--- config.mk ---
export PLATFORM = asap7
export DESIGN_NAME = z80_jr_cond_exec
export DESIGN_NICKNAME = d
export VERILOG_FILES = /design/src/rtl/z80_jr_cond_exec.sv
export SDC_FILE = /design/constraint.sdc
export NUM_CORES = 1
export LEC_CHECK = 0
export ABC_AREA = 0
export BUFFER_PORTS_ARGS = -buffer_cell BUFx4_ASAP7_75t_R
export CORE_ASPECT_RATIO = 2
export CORE_MARGIN = 1
export CORE_UTILIZATION = 56
export CORNER = WC
export CTS_CLUSTER_SIZE = 30
export DETAILED_ROUTE_END_ITERATION = 12
export PLACE_DENSITY = 0.83
export SYNTH_ARGS = -nofsm -noshare
export SYNTH_HDL_FRONTEND = slang
export SYNTH_SLANG_ARGS = --single-unit
--- constraint.sdc ---
# times in ps, capacitances in fF
create_clock -name clk -period 1170 [get_ports clk]
set_clock_uncertainty 20 [all_clocks]
set_input_delay 351 -clock clk [delete_from_list [all_inputs] [get_ports clk]]
set_output_delay 351 -clock clk [all_outputs]
set_load 0.5 [all_outputs]
--- src/rtl/z80_jr_cond_exec.sv ---
// Executes the Z80 conditional relative jump (JR NZ/Z/NC/C, e) as a multi-cycle
// sequence (M1, displacement read, optional internal cycle) and emits a retirement trace.
module z80_jr_cond_exec (
    input  logic        clk,
    input  logic        reset_n,
    input  logic        start,
    input  logic [7:0]  opcode,
    input  logic [15:0] pc_in,
    input  logic [7:0]  f_in,
    input  logic        mem_wait,
    input  logic [7:0]  mem_rdata,
    output logic        mem_rd,
    output logic [15:0] mem_addr,
    output logic        busy,
    output logic        done,
    output logic        err,
    output logic [15:0] pc_out,
    output logic        z80fi_valid,
    output logic [31:0] z80fi_insn,
    output logic [3:0]  z80fi_insn_len,
    output logic [15:0] z80fi_reg_ip_in,
    output logic [15:0] z80fi_reg_ip_out,
    output logic [7:0]  z80fi_reg_f_in,
    output logic [2:0]  z80fi_mcycle_type1,
    output logic [2:0]  z80fi_mcycle_type2,
    output logic [2:0]  z80fi_mcycle_type3,
    output logic [2:0]  z80fi_mcycle_type4,
    output logic [3:0]  z80fi_tcycles1,
    output logic [3:0]  z80fi_tcycles2,
    output logic [3:0]  z80fi_tcycles3
);

    localparam logic [2:0] CYCLE_NONE     = 3'd0;
    localparam logic [2:0] CYCLE_M1       = 3'd1;
    localparam logic [2:0] CYCLE_RDWR_MEM = 3'd2;
    localparam logic [2:0] CYCLE_INTERNAL = 3'd3;

    typedef enum logic [2:0] {
        S_IDLE,
        S_M1,
        S_RD,
        S_INT,
        S_RETIRE
    } state_t;

    state_t      state, state_next;
    logic [2:0]  tcnt, tcnt_next;

    logic [7:0]  op_q;
    logic [7:0]  f_q;
    logic [15:0] pc_q;
    logic [7:0]  e_q;
    logic [3:0]  tcyc2_q;
    logic        err_q;

    logic [15:0] pc_out_q;
    logic [31:0] tr_insn;
    logic [3:0]  tr_len;
    logic [15:0] tr_ip_in;
    logic [15:0] tr_ip_out;
    logic [7:0]  tr_f;
    logic [2:0]  tr_type1, tr_type2, tr_type3, tr_type4;
    logic [3:0]  tr_tc1, tr_tc2, tr_tc3;

    logic        bad_op;
    logic        accept;
    logic [1:0]  cc;
    logic        flag;
    logic        taken;
    logic [7:0]  e_eff;
    logic [15:0] pc_next;
    logic        retire_load;

    assign bad_op = !((opcode[7:5] == 3'b001) && (opcode[2:0] == 3'b000));
    assign accept = (state == S_IDLE) && start && !bad_op;

    assign cc    = op_q[4:3];
    assign flag  = cc[1] ? f_q[0] : f_q[6];
    assign taken = (flag == cc[0]);

    // Not-taken jumps retire on the same edge that samples e, so use the live bus byte then.
    assign e_eff   = (state == S_RD) ? mem_rdata : e_q;
    assign pc_next = pc_q + 16'd2 + (taken ? {{8{e_eff[7]}}, e_eff} : 16'd0);

    always_ff @(posedge clk or negedge reset_n) begin
        if (!reset_n) begin
            state <= S_IDLE;
            tcnt  <= '0;
        end else begin
            state <= state_next;
            tcnt  <= tcnt_next;
        end
    end

    always_comb begin
        state_next = state;
        tcnt_next  = tcnt;
        case (state)
            S_IDLE: begin
                if (accept) begin
                    state_next = S_M1;
                    tcnt_next  = '0;
                end
            end
            S_M1: begin
                if (tcnt == 3'd2) begin
                    state_next = S_RD;
                    tcnt_next  = '0;
                end else begin
                    tcnt_next = tcnt + 3'd1;
                end
            end
            S_RD: begin
                case (tcnt)
                    3'd0: tcnt_next = 3'd1;
                    3'd1: if (!mem_wait) tcnt_next = 3'd2;
                    default: begin
                        state_next = taken ? S_INT : S_RETIRE;
                        tcnt_next  = '0;
                    end
                endcase
            end
            S_INT: begin
                if (tcnt == 3'd4) begin
                    state_next = S_RETIRE;
                    tcnt_next  = '0;
                end else begin
                    tcnt_next = tcnt + 3'd1;
                end
            end
            S_RETIRE: begin
                state_next = S_IDLE;
                tcnt_next  = '0;
            end
            default: begin
                state_next = S_IDLE;
                tcnt_next  = '0;
            end
        endcase
    end

    assign retire_load = (state_next == S_RETIRE) && (state != S_RETIRE);

    always_ff @(posedge clk or negedge reset_n) begin
        if (!reset_n) begin
            op_q      <= '0;
            f_q       <= '0;
            pc_q      <= '0;
            e_q       <= '0;
            tcyc2_q   <= '0;
            err_q     <= 1'b0;
            pc_out_q  <= '0;
            tr_insn   <= '0;
            tr_len    <= '0;
            tr_ip_in  <= '0;
            tr_ip_out <= '0;
            tr_f      <= '0;
            tr_type1  <= CYCLE_NONE;
            tr_type2  <= CYCLE_NONE;
            tr_type3  <= CYCLE_NONE;
            tr_type4  <= CYCLE_NONE;
            tr_tc1    <= '0;
            tr_tc2    <= '0;
            tr_tc3    <= '0;
        end else begin
            err_q <= (state == S_IDLE) && start && bad_op;
            if (accept) begin
                op_q    <= opcode;
                f_q     <= f_in;
                pc_q    <= pc_in;
                tcyc2_q <= 4'd3;
            end
            if ((state == S_RD) && (tcnt == 3'd1) && mem_wait && (tcyc2_q != 4'd15)) begin
                tcyc2_q <= tcyc2_q + 4'd1;
            end
            if ((state == S_RD) && (tcnt == 3'd2)) begin
                e_q <= mem_rdata;
            end
            if (retire_load) begin
                pc_out_q  <= pc_next;
                tr_insn   <= {16'h0000, e_eff, op_q};
                tr_len    <= 4'd2;
                tr_ip_in  <= pc_q;
                tr_ip_out <= pc_next;
                tr_f      <= f_q;
                tr_type1  <= CYCLE_M1;
                tr_type2  <= CYCLE_RDWR_MEM;
                tr_type3  <= taken ? CYCLE_INTERNAL : CYCLE_NONE;
                tr_type4  <= CYCLE_NONE;
                tr_tc1    <= 4'd4;
                tr_tc2    <= tcyc2_q;
                tr_tc3    <= taken ? 4'd5 : 4'd0;
            end
        end
    end

    assign mem_rd   = (state == S_RD);
    assign mem_addr = mem_rd ? (pc_q + 16'd1) : 16'd0;
    assign busy     = (state != S_IDLE);
    assign done     = (state == S_RETIRE);
    assign err      = err_q;
    assign pc_out   = pc_out_q;

    assign z80fi_valid        = done;
    assign z80fi_insn         = tr_insn;
    assign z80fi_insn_len     = tr_len;
    assign z80fi_reg_ip_in    = tr_ip_in;
    assign z80fi_reg_ip_out   = tr_ip_out;
    assign z80fi_reg_f_in     = tr_f;
    assign z80fi_mcycle_type1 = tr_type1;
    assign z80fi_mcycle_type2 = tr_type2;
    assign z80fi_mcycle_type3 = tr_type3;
    assign z80fi_mcycle_type4 = tr_type4;
    assign z80fi_tcycles1     = tr_tc1;
    assign z80fi_tcycles2     = tr_tc2;
    assign z80fi_tcycles3     = tr_tc3;

endmodule
==> results of run 1 <==
==> flip-flops by register name, indices dropped and copies added (netlist names), 3 cells and up <==
register,count
pc_q,16
z80fi_tcycles2,4
z80fi_reg_ip_in,16
tcnt,3
z80fi_reg_ip_out,16
z80fi_insn,16
state,3
op_q,8
f_q,8
tcyc2_q,4
z80fi_reg_f_in,8
e_q,8
==> final cells by class <==
cell class	count	area [um^2]	share of cell area, %
clock inverter	12	1.604	1.265
timing repair buffer	160	16.05	12.66
sequential	113	42.84	33.79
tap	140	4.082	3.220
clock buffer	20	3.922	3.093
inverter	101	4.461	3.519
tie	145	6.342	5.002
multi-input combinational	470	47.49	37.45
==> worst max-delay path, delay by kind of cell (launching register included) <==
kind	cells	cell delay, ps
XOR/XNOR	1	55
AND/OR/NAND/NOR	9	472
flip-flops	1	95
buffers and inverters	1	33
==> final timing paths <==
path / from / end / slack [ps] / cells past startpoint
setup reg to reg: state[0] / z80fi_reg_ip_out[14] / 240 / 12
min in group asynchronous: reset_n / f_q[1] / 233 / 1
setup / recovery: pc_q[1] / mem_addr[15] / 18 / 11
hold reg to reg: z80fi_reg_ip_out[0] / z80fi_reg_ip_out[0] / 64 / 1
hold / removal: z80fi_reg_ip_out[0] / z80fi_reg_ip_out[0] / 64 / 1
max in group asynchronous: reset_n / z80fi_insn[12] / 679 / 2
==> stage by stage <==
stage	utilization, %	setup TNS [ps]
after floorplan	-	0
after global placement	67.43	0
after detailed placement	67.43	0
after CTS	70.50	0
after global routing	70.58	-1.167
final	70.58	0
==> routing by layer <==
layer	vias up	part of all wire (%)	global-route usage [%]
M5	0	4.3	3.698
M6	0	0	0
M3	429	54	22.66
M2	3868	31	19.77
M1	2805	-	-
M4	104	11	4.559
M7	-	0	0
==> cells by family after synthesis <==
logic type / Yosys count
xor gates and xnor gates: 33
and+or+nand+nor: 257
other: 2
AOI/OAI and AO/OA: 177
buffers and inverters: 204
DFF: 113
adders and majority gates: 3
==> where the power goes <==
group / internal [uW] / leakage [uW] / total, uW / switching [uW]
registers: 127 / 0.260 / 158 / 30.1
clock network: 59.2 / 0.100 / 102 / 42.5
logic: 184 / 1.07 / 321 / 136
==> placed cells by master, fill, tap and decap left out, drive strengths merged <==
master | synthesis | layout
NOR3 | 5 | 5
AND3 | 33 | 33
MAJ | 2 | 2
FA | 1 | 1
OR2 | 10 | 10
OAI21 | 19 | 19
OA211 | 6 | 6
TIEHI | 1 | 113
OA22 | 1 | 1
AO21 | 64 | 64
OA21 | 65 | 65
TIELO | 1 | 32
NAND2 | 73 | 73
AOI21 | 9 | 9
AND2 | 22 | 22
AOI22 | 2 | 2
AO32 | 3 | 3
OAI22 | 1 | 1
BUF | 103 | 180
NOR2 | 44 | 44
INV | 101 | 111
OR5 | 1 | 1
XOR2 | 9 | 9
XNOR2 | 24 | 24
AND4 | 18 | 18
DFFASRHQN | 113 | 113
OR4 | 11 | 11
AO221 | 1 | 1
OA31 | 3 | 3
AO22 | 2 | 2
CKINVDC | 0 | 2
OR3 | 40 | 40
AOI211 | 1 | 1
==> impl_metrics.tcl, run 1 <==
set metrics [dict create \
    period_share_pct 98.48 \
    cp_common_cell "OR3x1" \
    worst_pin_slew_ps 268.2 \
    wl_mm 2.049 \
    drcViolationCount 0 \
    syn_area_per_cell_um2 0.1298 \
    dieWidth_um 11.56 \
    finalPower_uw 580.4 \
    yosys.area.top_type "DFFASRHQNx1" \
    wl_per_cell_um 1.765 \
    path_clk_slew_ps 23 \
    dp_hpwl_mm 1.578 \
    stdcell_area_um2 126.8 \
    gp_congestion 0.5608 \
    fin_nets 1053 \
    clock_sinks 113 \
    status "finished clean" \
    hp-class "flip-flop to flip-flop" \
    layout.cells.non_filler 1161 \
    nFillCells 989 \
    dp_worst_setup_slack_ps 143.3 \
    finalWorstSetupSlack_ps 17.73 \
    htree_num_levels 4 \
    synth_fa_ha_area_share_pct 0.4556 \
    end_kind "output port" \
    synth.cells.most_frequent "113 x DFFASRHQNx1, 101 x BUFx2, 101 x INVx1" \
    synth_comb_area_leader "simple AND/OR/NAND/NOR gates" \
    start_kind "flip-flop" \
    grt_pass1_wl_mm 3.302 \
    synth_compound_area_share_pct 17.94 \
    first_global_vias 6793 \
    overflow 0 \
    drtIter0Drc 161 \
    die_y_um 21.12 \
    drtPass1Iterations 4 \
    clock_latency_ps 125 \
    drv_slew 0 \
    wl_m2_um 630 \
    min_period_ps 1152 \
    setup_viol 0 \
    cp_cell_sequence "OR3x1 > OR2x2 > OR3x1 > OR3x1 > OR2x2 > OR3x1 > OR2x2 > OR3x1 > XOR2x2 > AND2x4 > BUFx4" \
    ir_drop_uv 1795 \
    yosys.cell_count.top_type "DFFASRHQNx1" \
    crit_type "flip-flop to output port" \
    syn_to_final_growth_pct 23.82 \
    power_density_nw_per_um2 4578 \
    cp.required_ps 799 \
    synth-seq-cells 113 \
    synth_xor_xnor_area_share_pct 5.169 \
    start_util_pct 57.00 \
    async_reset_ff_share_pct 100.0 \
    critPathArrivalTime_ps 781 \
    synth_area_leaders "DFFASRHQNx1 42%, BUFx2 7.2%, OA21x2 6.5%, NAND2x1 6.2%, AO21x1 5.5%" \
    antennaDiodeCount 0 \
    dr_wl_m4_um 216 \
    vias 7206 \
    synthSimpleGateAreaFrac_pct 22.81 \
    rows 70 \
    ant_nets 0 \
    core_um2 179.6 \
    ys_warn_count 1 \
    critical-path-max-stage-delay_ps 95 \
    cts_resized 0 \
    hold_buffers 0 \
    drive_gt1_share_pct 32.81 \
    grt_max_degree 67 \
    m3_wirelength_mm 1.113 \
    fmax_mhz 867.9 \
    place_area_um2 121.1 \
    synth.distinct_cells 35 \
    post-cts-setup-buffers 0 \
    cts-root-buf "BUFx4" \
    dpl.cell_count 1127 \
    syn_inst 789 \
    seq_area_frac_synth_pct 41.83 \
    crit_fanout 4 \
    finalHoldViolCount 0 \
    cts_buffers 17 \
    clockBufferDepth 2 \
    grt_usage_pct 10.40 \
    hold_ws_ps 63.77 \
    io_buffers 148 \
    slew-limit-headroom_pct 16.18 \
    leakage_uw 1.429 \
    die_area_um2 244.2 \
    drv_cap 0 \
    yosysTopAreaCellShare_pct 41.83 \
    viasPerCell 6.207 \
    ioPinCount 181 \
    cts_tree "built" \
    crit_slowest_cell "DFFASRHQNx1" \
    synth_top_flop_cell "DFFASRHQNx1" \
    synthesis.area_um2 102.4 \
]
No activity file was read; power rests on OpenSTA's default activity.
==> run 2, diff against run 1 <==
--- a/config.mk
+++ b/config.mk
@@ -5,7 +5,7 @@
 export SDC_FILE = /design/constraint.sdc
 export NUM_CORES = 1
 export LEC_CHECK = 0
-export ABC_AREA = 0
+export ABC_AREA = 1
 export BUFFER_PORTS_ARGS = -buffer_cell BUFx4_ASAP7_75t_R
 export CORE_ASPECT_RATIO = 2
 export CORE_MARGIN = 1
@@ -13,7 +13,8 @@
 export CORNER = WC
 export CTS_CLUSTER_SIZE = 30
 export DETAILED_ROUTE_END_ITERATION = 12
-export PLACE_DENSITY = 0.83
+export GPL_ROUTABILITY_DRIVEN = 0
+export PLACE_DENSITY = 0.82
 export SYNTH_ARGS = -nofsm -noshare
 export SYNTH_HDL_FRONTEND = slang
 export SYNTH_SLANG_ARGS = --single-unit
==> run 2 against run 1 <==
Register-to-register slack better by 110 ps. Via count up 6.9%. Clock power about the same. Critical path depth up 4. Synthesized cell count up 7.7%. Combinational power up 5%. Utilization down 0.53 points. Cell area up 5.0%. Hold slack worse by 1.2 ps.
==> impl_metrics.tcl, run 2 <==
set metrics [dict create \
    status "finished clean" \
    die_area_um2 256.9 \
    fin_nets 1125 \
    syn_to_final_growth_pct 22.62 \
    wl_m2_um 644 \
    viasPerCell 6.225 \
    synth_xor_xnor_area_share_pct 3.170 \
    nFillCells 1002 \
    grt_max_degree 63 \
    min_period_ps 1140 \
    m3_wirelength_mm 1.371 \
    synthesis.area_um2 108.5 \
    async_reset_ff_share_pct 100.0 \
    yosys.cell_count.top_type "INVx1" \
    drcViolationCount 0 \
    io_buffers 148 \
    slew-limit-headroom_pct 14.97 \
    vias 7700 \
    cts_buffers 17 \
    synth_compound_area_share_pct 19.38 \
    r2r_cells 15 \
    clockBufferDepth 2 \
    wl_mm 2.369 \
    first_global_vias 7508 \
    power_density_nw_per_um2 4431 \
    hold_ws_ps 62.54 \
    reg2reg_slack_ps 347 \
    cts_tree "built" \
    crit_buf_inv 1 \
    seqCellArea_um2 42.84 \
    end_kind "output port" \
    cp-startpoint "pc_q[0]" \
    setup_viol 0 \
    multi_input_area_um2 51.45 \
    critical-path-max-stage-delay_ps 97 \
    die_y_um 21.69 \
    leakage_uw 1.449 \
    critPathArrivalTime_ps 769 \
    clock_latency_ps 126 \
    dieWidth_um 11.84 \
    dr_wl_m4_um 248 \
    dp_hpwl_mm 1.848 \
    synth_fa_ha_area_share_pct 0.1880 \
    grt_pass1_wl_mm 3.763 \
    finalWorstSetupSlack_ps 30.31 \
    ioPinCount 181 \
    ys_warn_count 1 \
    path_clk_slew_ps 23 \
    crit_type "flip-flop to output port" \
    critical_path_cell_count 15 \
    cts-root-buf "BUFx4" \
    final_cell_mix "148 x BUFx4, 131 x INVx1, 113 x DFFASRHQNx1, 113 x TIEHIx1, 103 x AO21x1" \
    r2r_start "state[0]" \
    ant_nets 0 \
    finalPower_uw 589.7 \
    wl_per_cell_um 1.915 \
    syn_area_per_cell_um2 0.1277 \
    cp_common_cell "NOR2x1" \
    overflow 0 \
    drv_cap 0 \
    synthSimpleGateAreaFrac_pct 24.66 \
    yosysTopAreaCellShare_pct 39.46 \
    final_common_cell "BUFx4" \
    dp_worst_setup_slack_ps 127.9 \
    period_share_pct 97.41 \
    endpoint "mem_addr[15]" \
    crit_slowest_cell "DFFASRHQNx1" \
    finalHoldViolCount 0 \
    cp.required_ps 799 \
    synth-seq-cells 113 \
    clock_sinks 113 \
    synth.distinct_cells 39 \
    antennaDiodeCount 0 \
    rows 72 \
    ir_drop_uv 1871 \
    synth_comb_area_leader "simple AND/OR/NAND/NOR gates" \
    worst_pin_slew_ps 272.1 \
    fmax_mhz 877.4 \
    reg2reg_to "z80fi_reg_ip_out[13]" \
    core_um2 190.0 \
    drtIter0Drc 190 \
    seq_area_frac_synth_pct 39.46 \
    hp-class "flip-flop to flip-flop" \
    syn_inst 850 \
    drtPass1Iterations 4 \
    grt_usage_pct 11.64 \
    start_kind "flip-flop" \
    htree_num_levels 4 \
    crit_fanout 4 \
    crit_family "simple AND/OR/NAND/NOR gates" \
    yosys.area.top_type "DFFASRHQNx1" \
    drive_gt1_share_pct 25.71 \
    drv_slew 0 \
    synth_top_flop_cell "DFFASRHQNx1" \
    cp_cell_sequence "NOR2x1 > AND3x1 > NAND2x1 > NOR2x1 > AND2x2 > NAND2x1 > NOR2x1 > NAND2x1 > NOR2x1 > AND3x1 > NAND2x1 > NOR2x1 > AND2x2 > NOR2x2 > BUFx4" \
    synth_area_leaders "DFFASRHQNx1 39%, AO21x1 8.3%, NOR2x1 6.9%, OAI21x1 5.8%, BUFx2 5.8%" \
    fin_tns_setup_ps 0 \
    hold_buffers 0 \
    start_util_pct 57.13 \
    synth.cells.most_frequent "133 x INVx1, 113 x DFFASRHQNx1, 103 x AO21x1" \
]
==> run 2: cell types whose count changed in the layout (fill, tap and decap cells not counted), moves of 15 or more <==
cell / before / now
AND4x1: 18 / 0
NOR2x1: 44 / 85
AOI21x1: 9 / 29
OR3x1: 40 / 10
NAND2x2: 0 / 15
AND3x1: 33 / 60
NAND2x1: 73 / 52
XNOR2x2: 24 / 1
OAI21x1: 19 / 54
OA21x2: 65 / 11
AO21x1: 64 / 103
INVx1: 100 / 131
==> run 2: metrics by stage <==
stage	area [um^2]	util (%)	std cells
floorplan	114.8	-	993
global placement	127.0	66.84	1197
detailed placement	127.0	66.84	1197
CTS	132.6	69.78	1230
global route	133.1	70.05	1237
finish	133.1	70.05	1237
==> run 2: kinds of logic after synthesis <==
kind of cell / after synthesis
buf+inv: 239
flops: 113
compound gates: 206
simple gates: 268
other cells: 2
fa+ha+maj: 1
xor+xnor: 21
==> run 2: where the power goes <==
part	total [uW]	leakage (uW)	switching, uW	internal [uW]
combinational	338	1.09	179	158
sequential	150	0.264	22.2	128
clock	102	0.0997	45.6	56.0
==> run 2: per-layer routing <==
metal / vias up / global-route usage, %
M4: 107 / 4.628
M2: 4179 / 20.34
M3: 479 / 27.23
M1: 2933 / -
M7: - / 0
M6: 0 / 0
M5: 2 / 3.869
==> run 2: cell type report <==
| class | instances | share of cell area, % |
|---|---|---|
| multi-input cells | 496 | 38.66 |
| flip-flops and latches | 113 | 32.18 |
| repair buffers | 163 | 12.20 |
| inverters | 144 | 4.907 |
| tie cells | 145 | 4.765 |
| well taps | 144 | 3.155 |
| clock buffers | 18 | 2.662 |
| clock inverters | 14 | 1.468 |
==> run 2: how the worst min path moves through the flow <==
stage                                from                    end  slack, ps  cells past startpoint
floorplan           z80fi_mcycle_type2[1]  z80fi_mcycle_type2[1]         58                      1
CTS                   z80fi_reg_ip_out[3]    z80fi_reg_ip_out[3]         63                      1
finish                z80fi_reg_ip_out[3]    z80fi_reg_ip_out[3]         63                      1
detailed placement  z80fi_mcycle_type2[1]  z80fi_mcycle_type2[1]         63                      1
global route        z80fi_mcycle_type2[1]  z80fi_mcycle_type2[1]         68                      1
global placement      z80fi_reg_ip_out[3]    z80fi_reg_ip_out[3]         63                      1
==> run 2: repair_timing <==
action,in CTS,in global routing
endpoints found under the setup margin,1,1
pin swaps,0,1
resized for setup,1,0
setup buffers,1,7
==> run 3, diff against run 2 <==
--- a/config.mk
+++ b/config.mk
@@ -15,6 +15,7 @@
 export DETAILED_ROUTE_END_ITERATION = 12
 export GPL_ROUTABILITY_DRIVEN = 0
 export PLACE_DENSITY = 0.82
+export RECOVER_POWER = 50
 export SYNTH_ARGS = -nofsm -noshare
 export SYNTH_HDL_FRONTEND = slang
 export SYNTH_SLANG_ARGS = --single-unit
==> run 3 against run 2 <==
The flow now finishes with violations (slew limit). Critical endpoint unchanged. Hold slack barely moved. Utilization fell by 0.084 points. Cell area fell by 0.12%. Fmax fell by 0.14%. Register-to-register slack got worse by 100 ps. Non-clock buffer count did not move. Die area did not move. Combinational power barely moved. Largest cell class unchanged.
==> impl_metrics.tcl, run 3 (synthesis results as in run 2) <==
set metrics [dict create \
    hp-start "z80fi_reg_ip_out[3]" \
    crit_buf_inv 1 \
    multi_input_area_um2 51.39 \
    final_cell_mix "148 x BUFx4, 133 x INVx1, 113 x DFFASRHQNx1, 113 x TIEHIx1, 103 x AO21x1" \
    grt_max_degree 63 \
    violations "slew limit" \
    period_share_pct 97.54 \
    path_clk_slew_ps 23 \
    min_period_ps 1141 \
    stdcell_area_um2 132.9 \
    fmax_mhz 876.2 \
    drtPass1Iterations 4 \
    clock_latency_ps 126 \
    fin_nets 1125 \
    worst_pin_slew_ps 426.4 \
    status "finished, violations left" \
    crit_slowest_cell "DFFASRHQNx1" \
    ir_drop_uv 1866 \
    leakage_uw 1.444 \
    crit_family "simple AND/OR/NAND/NOR gates" \
    crit_fanout 4 \
    power_density_nw_per_um2 4431 \
    wl_mm 2.368 \
    overflow 0 \
    seqCellArea_um2 42.84 \
    dieWidth_um 11.84 \
    start_kind "flip-flop" \
    first_global_vias 7508 \
    cts_buffers 17 \
    antennaDiodeCount 0 \
    grt_pass1_wl_mm 3.763 \
    hp-class "flip-flop to flip-flop" \
    htree_num_levels 4 \
    end_kind "output port" \
    place_area_um2 127.0 \
    vias 7656 \
    syn_to_final_growth_pct 22.47 \
    die_area_um2 256.9 \
    slew-limit-headroom_pct -33.25 \
    clock_sinks 113 \
    drcViolationCount 0 \
    finalPower_uw 589.0 \
    viasPerCell 6.189 \
    rows 72 \
    drv_cap 0 \
    finalHoldViolCount 0 \
    cts_tree "built" \
    grt_usage_pct 11.64 \
    drv_slew 131 \
    ant_nets 0 \
    die_y_um 21.69 \
    cp_cell_sequence "NOR2x1 > AND3x1 > NAND2x1 > NOR2x1 > AND2x2 > NAND2x1 > NOR2x1 > NAND2x1 > NOR2x1 > AND3x1 > NAND2x1 > NOR2x1 > AND2x2 > NOR2x2 > BUFx4" \
    r2r_start "state[0]" \
    clockBufferDepth 2 \
    cp.required_ps 799 \
    critical-path-max-stage-delay_ps 97 \
    critPathArrivalTime_ps 770 \
    io_buffers 148 \
    cts-root-buf "BUFx4" \
    setup_viol 0 \
    drive_gt1_share_pct 25.43 \
    drtIter0Drc 185 \
    nFillCells 1004 \
    ioPinCount 181 \
    cp_common_cell "NOR2x1" \
    crit_type "flip-flop to output port" \
    final_common_cell "BUFx4" \
    start_util_pct 57.13 \
    cp-startpoint "pc_q[0]" \
    wl_per_cell_um 1.914 \
    core_um2 190.0 \
    dp_hpwl_mm 1.848 \
]
-- run 3: changes by cell type in the layout (fill, tap and decap cells not counted) --
| cell | previous run | this run |
|---|---|---|
| INVx3 | 2 | 1 |
| BUFx2 | 13 | 15 |
| BUFx5 | 1 | 0 |
| NAND2x2 | 15 | 14 |
| INVx2 | 11 | 10 |
| NAND2x1 | 52 | 53 |
| INVx1 | 131 | 133 |
| BUFx3 | 2 | 1 |
-- run 3: repair_timing --
item	in CTS	in global routing
gates resized for setup	1	0
pin swaps	0	1
endpoints found under the setup margin	1	1
hold buffers	0	0
setup buffers	1	7
endpoints found under the hold margin	0	0
-- run 3: final timing paths --
path | slack [ps] | depth (start not counted) | to
max | 29 | 15 | mem_addr[15]
min | 63 | 1 | z80fi_reg_ip_out[3]
max reg2reg | 243 | 15 | z80fi_reg_ip_out[13]
min reg2reg | 63 | 1 | z80fi_reg_ip_out[3]
max in group asynchronous | 503 | 2 | pc_q[12]
min in group asynchronous | 299 | 1 | z80fi_insn[13]
-- run 3: layer usage --
layer  routed length [um]  vias to the layer above  GRT usage, %
M1                      -                     2932             -
M5                    102                        4         3.869
M2                    641                     4147         20.34
M3                   1380                      465         27.23
M4                    243                      108         4.628
M6                      0                        0             0
M7                      0                        -             0
-- run 3: power by group --
group          total (uW)  internal [uW]  switching (uW)  leakage (uW)
Clock                 102           56.0            45.5        0.0997
Combinational         337            158             178          1.08
Sequential            150            128            22.1         0.264
Total                 589            342             246          1.44
-- run 3: stage by stage --
| stage | util, % | hold WS, ps | instances | worst slack (ps) | TNS, ps |
|---|---|---|---|---|---|
| final | 69.97 | 62.52 | 1237 | 28.73 | 0 |
| after global routing | 69.97 | 67.57 | 1237 | -2.749 | -2.749 |
| after CTS | 69.78 | 63.29 | 1230 | 2.399 | 0 |
| after detailed placement | 66.84 | 63.38 | 1197 | 127.9 | 0 |
| after global placement | 66.84 | 62.71 | 1197 | 141.1 | 0 |
| after floorplan | - | 58.20 | 993 | 230.6 | 0 |
-- run 3: layout make-up --
type | instances | share of cell area [%]
inverters | 144 | 4.880
tie cells | 145 | 4.771
multi-input cells | 496 | 38.66
clock buffers | 18 | 2.665
well taps | 144 | 3.159
clock inverters | 14 | 1.470
flip-flops and latches | 113 | 32.22
repair buffers | 163 | 12.17
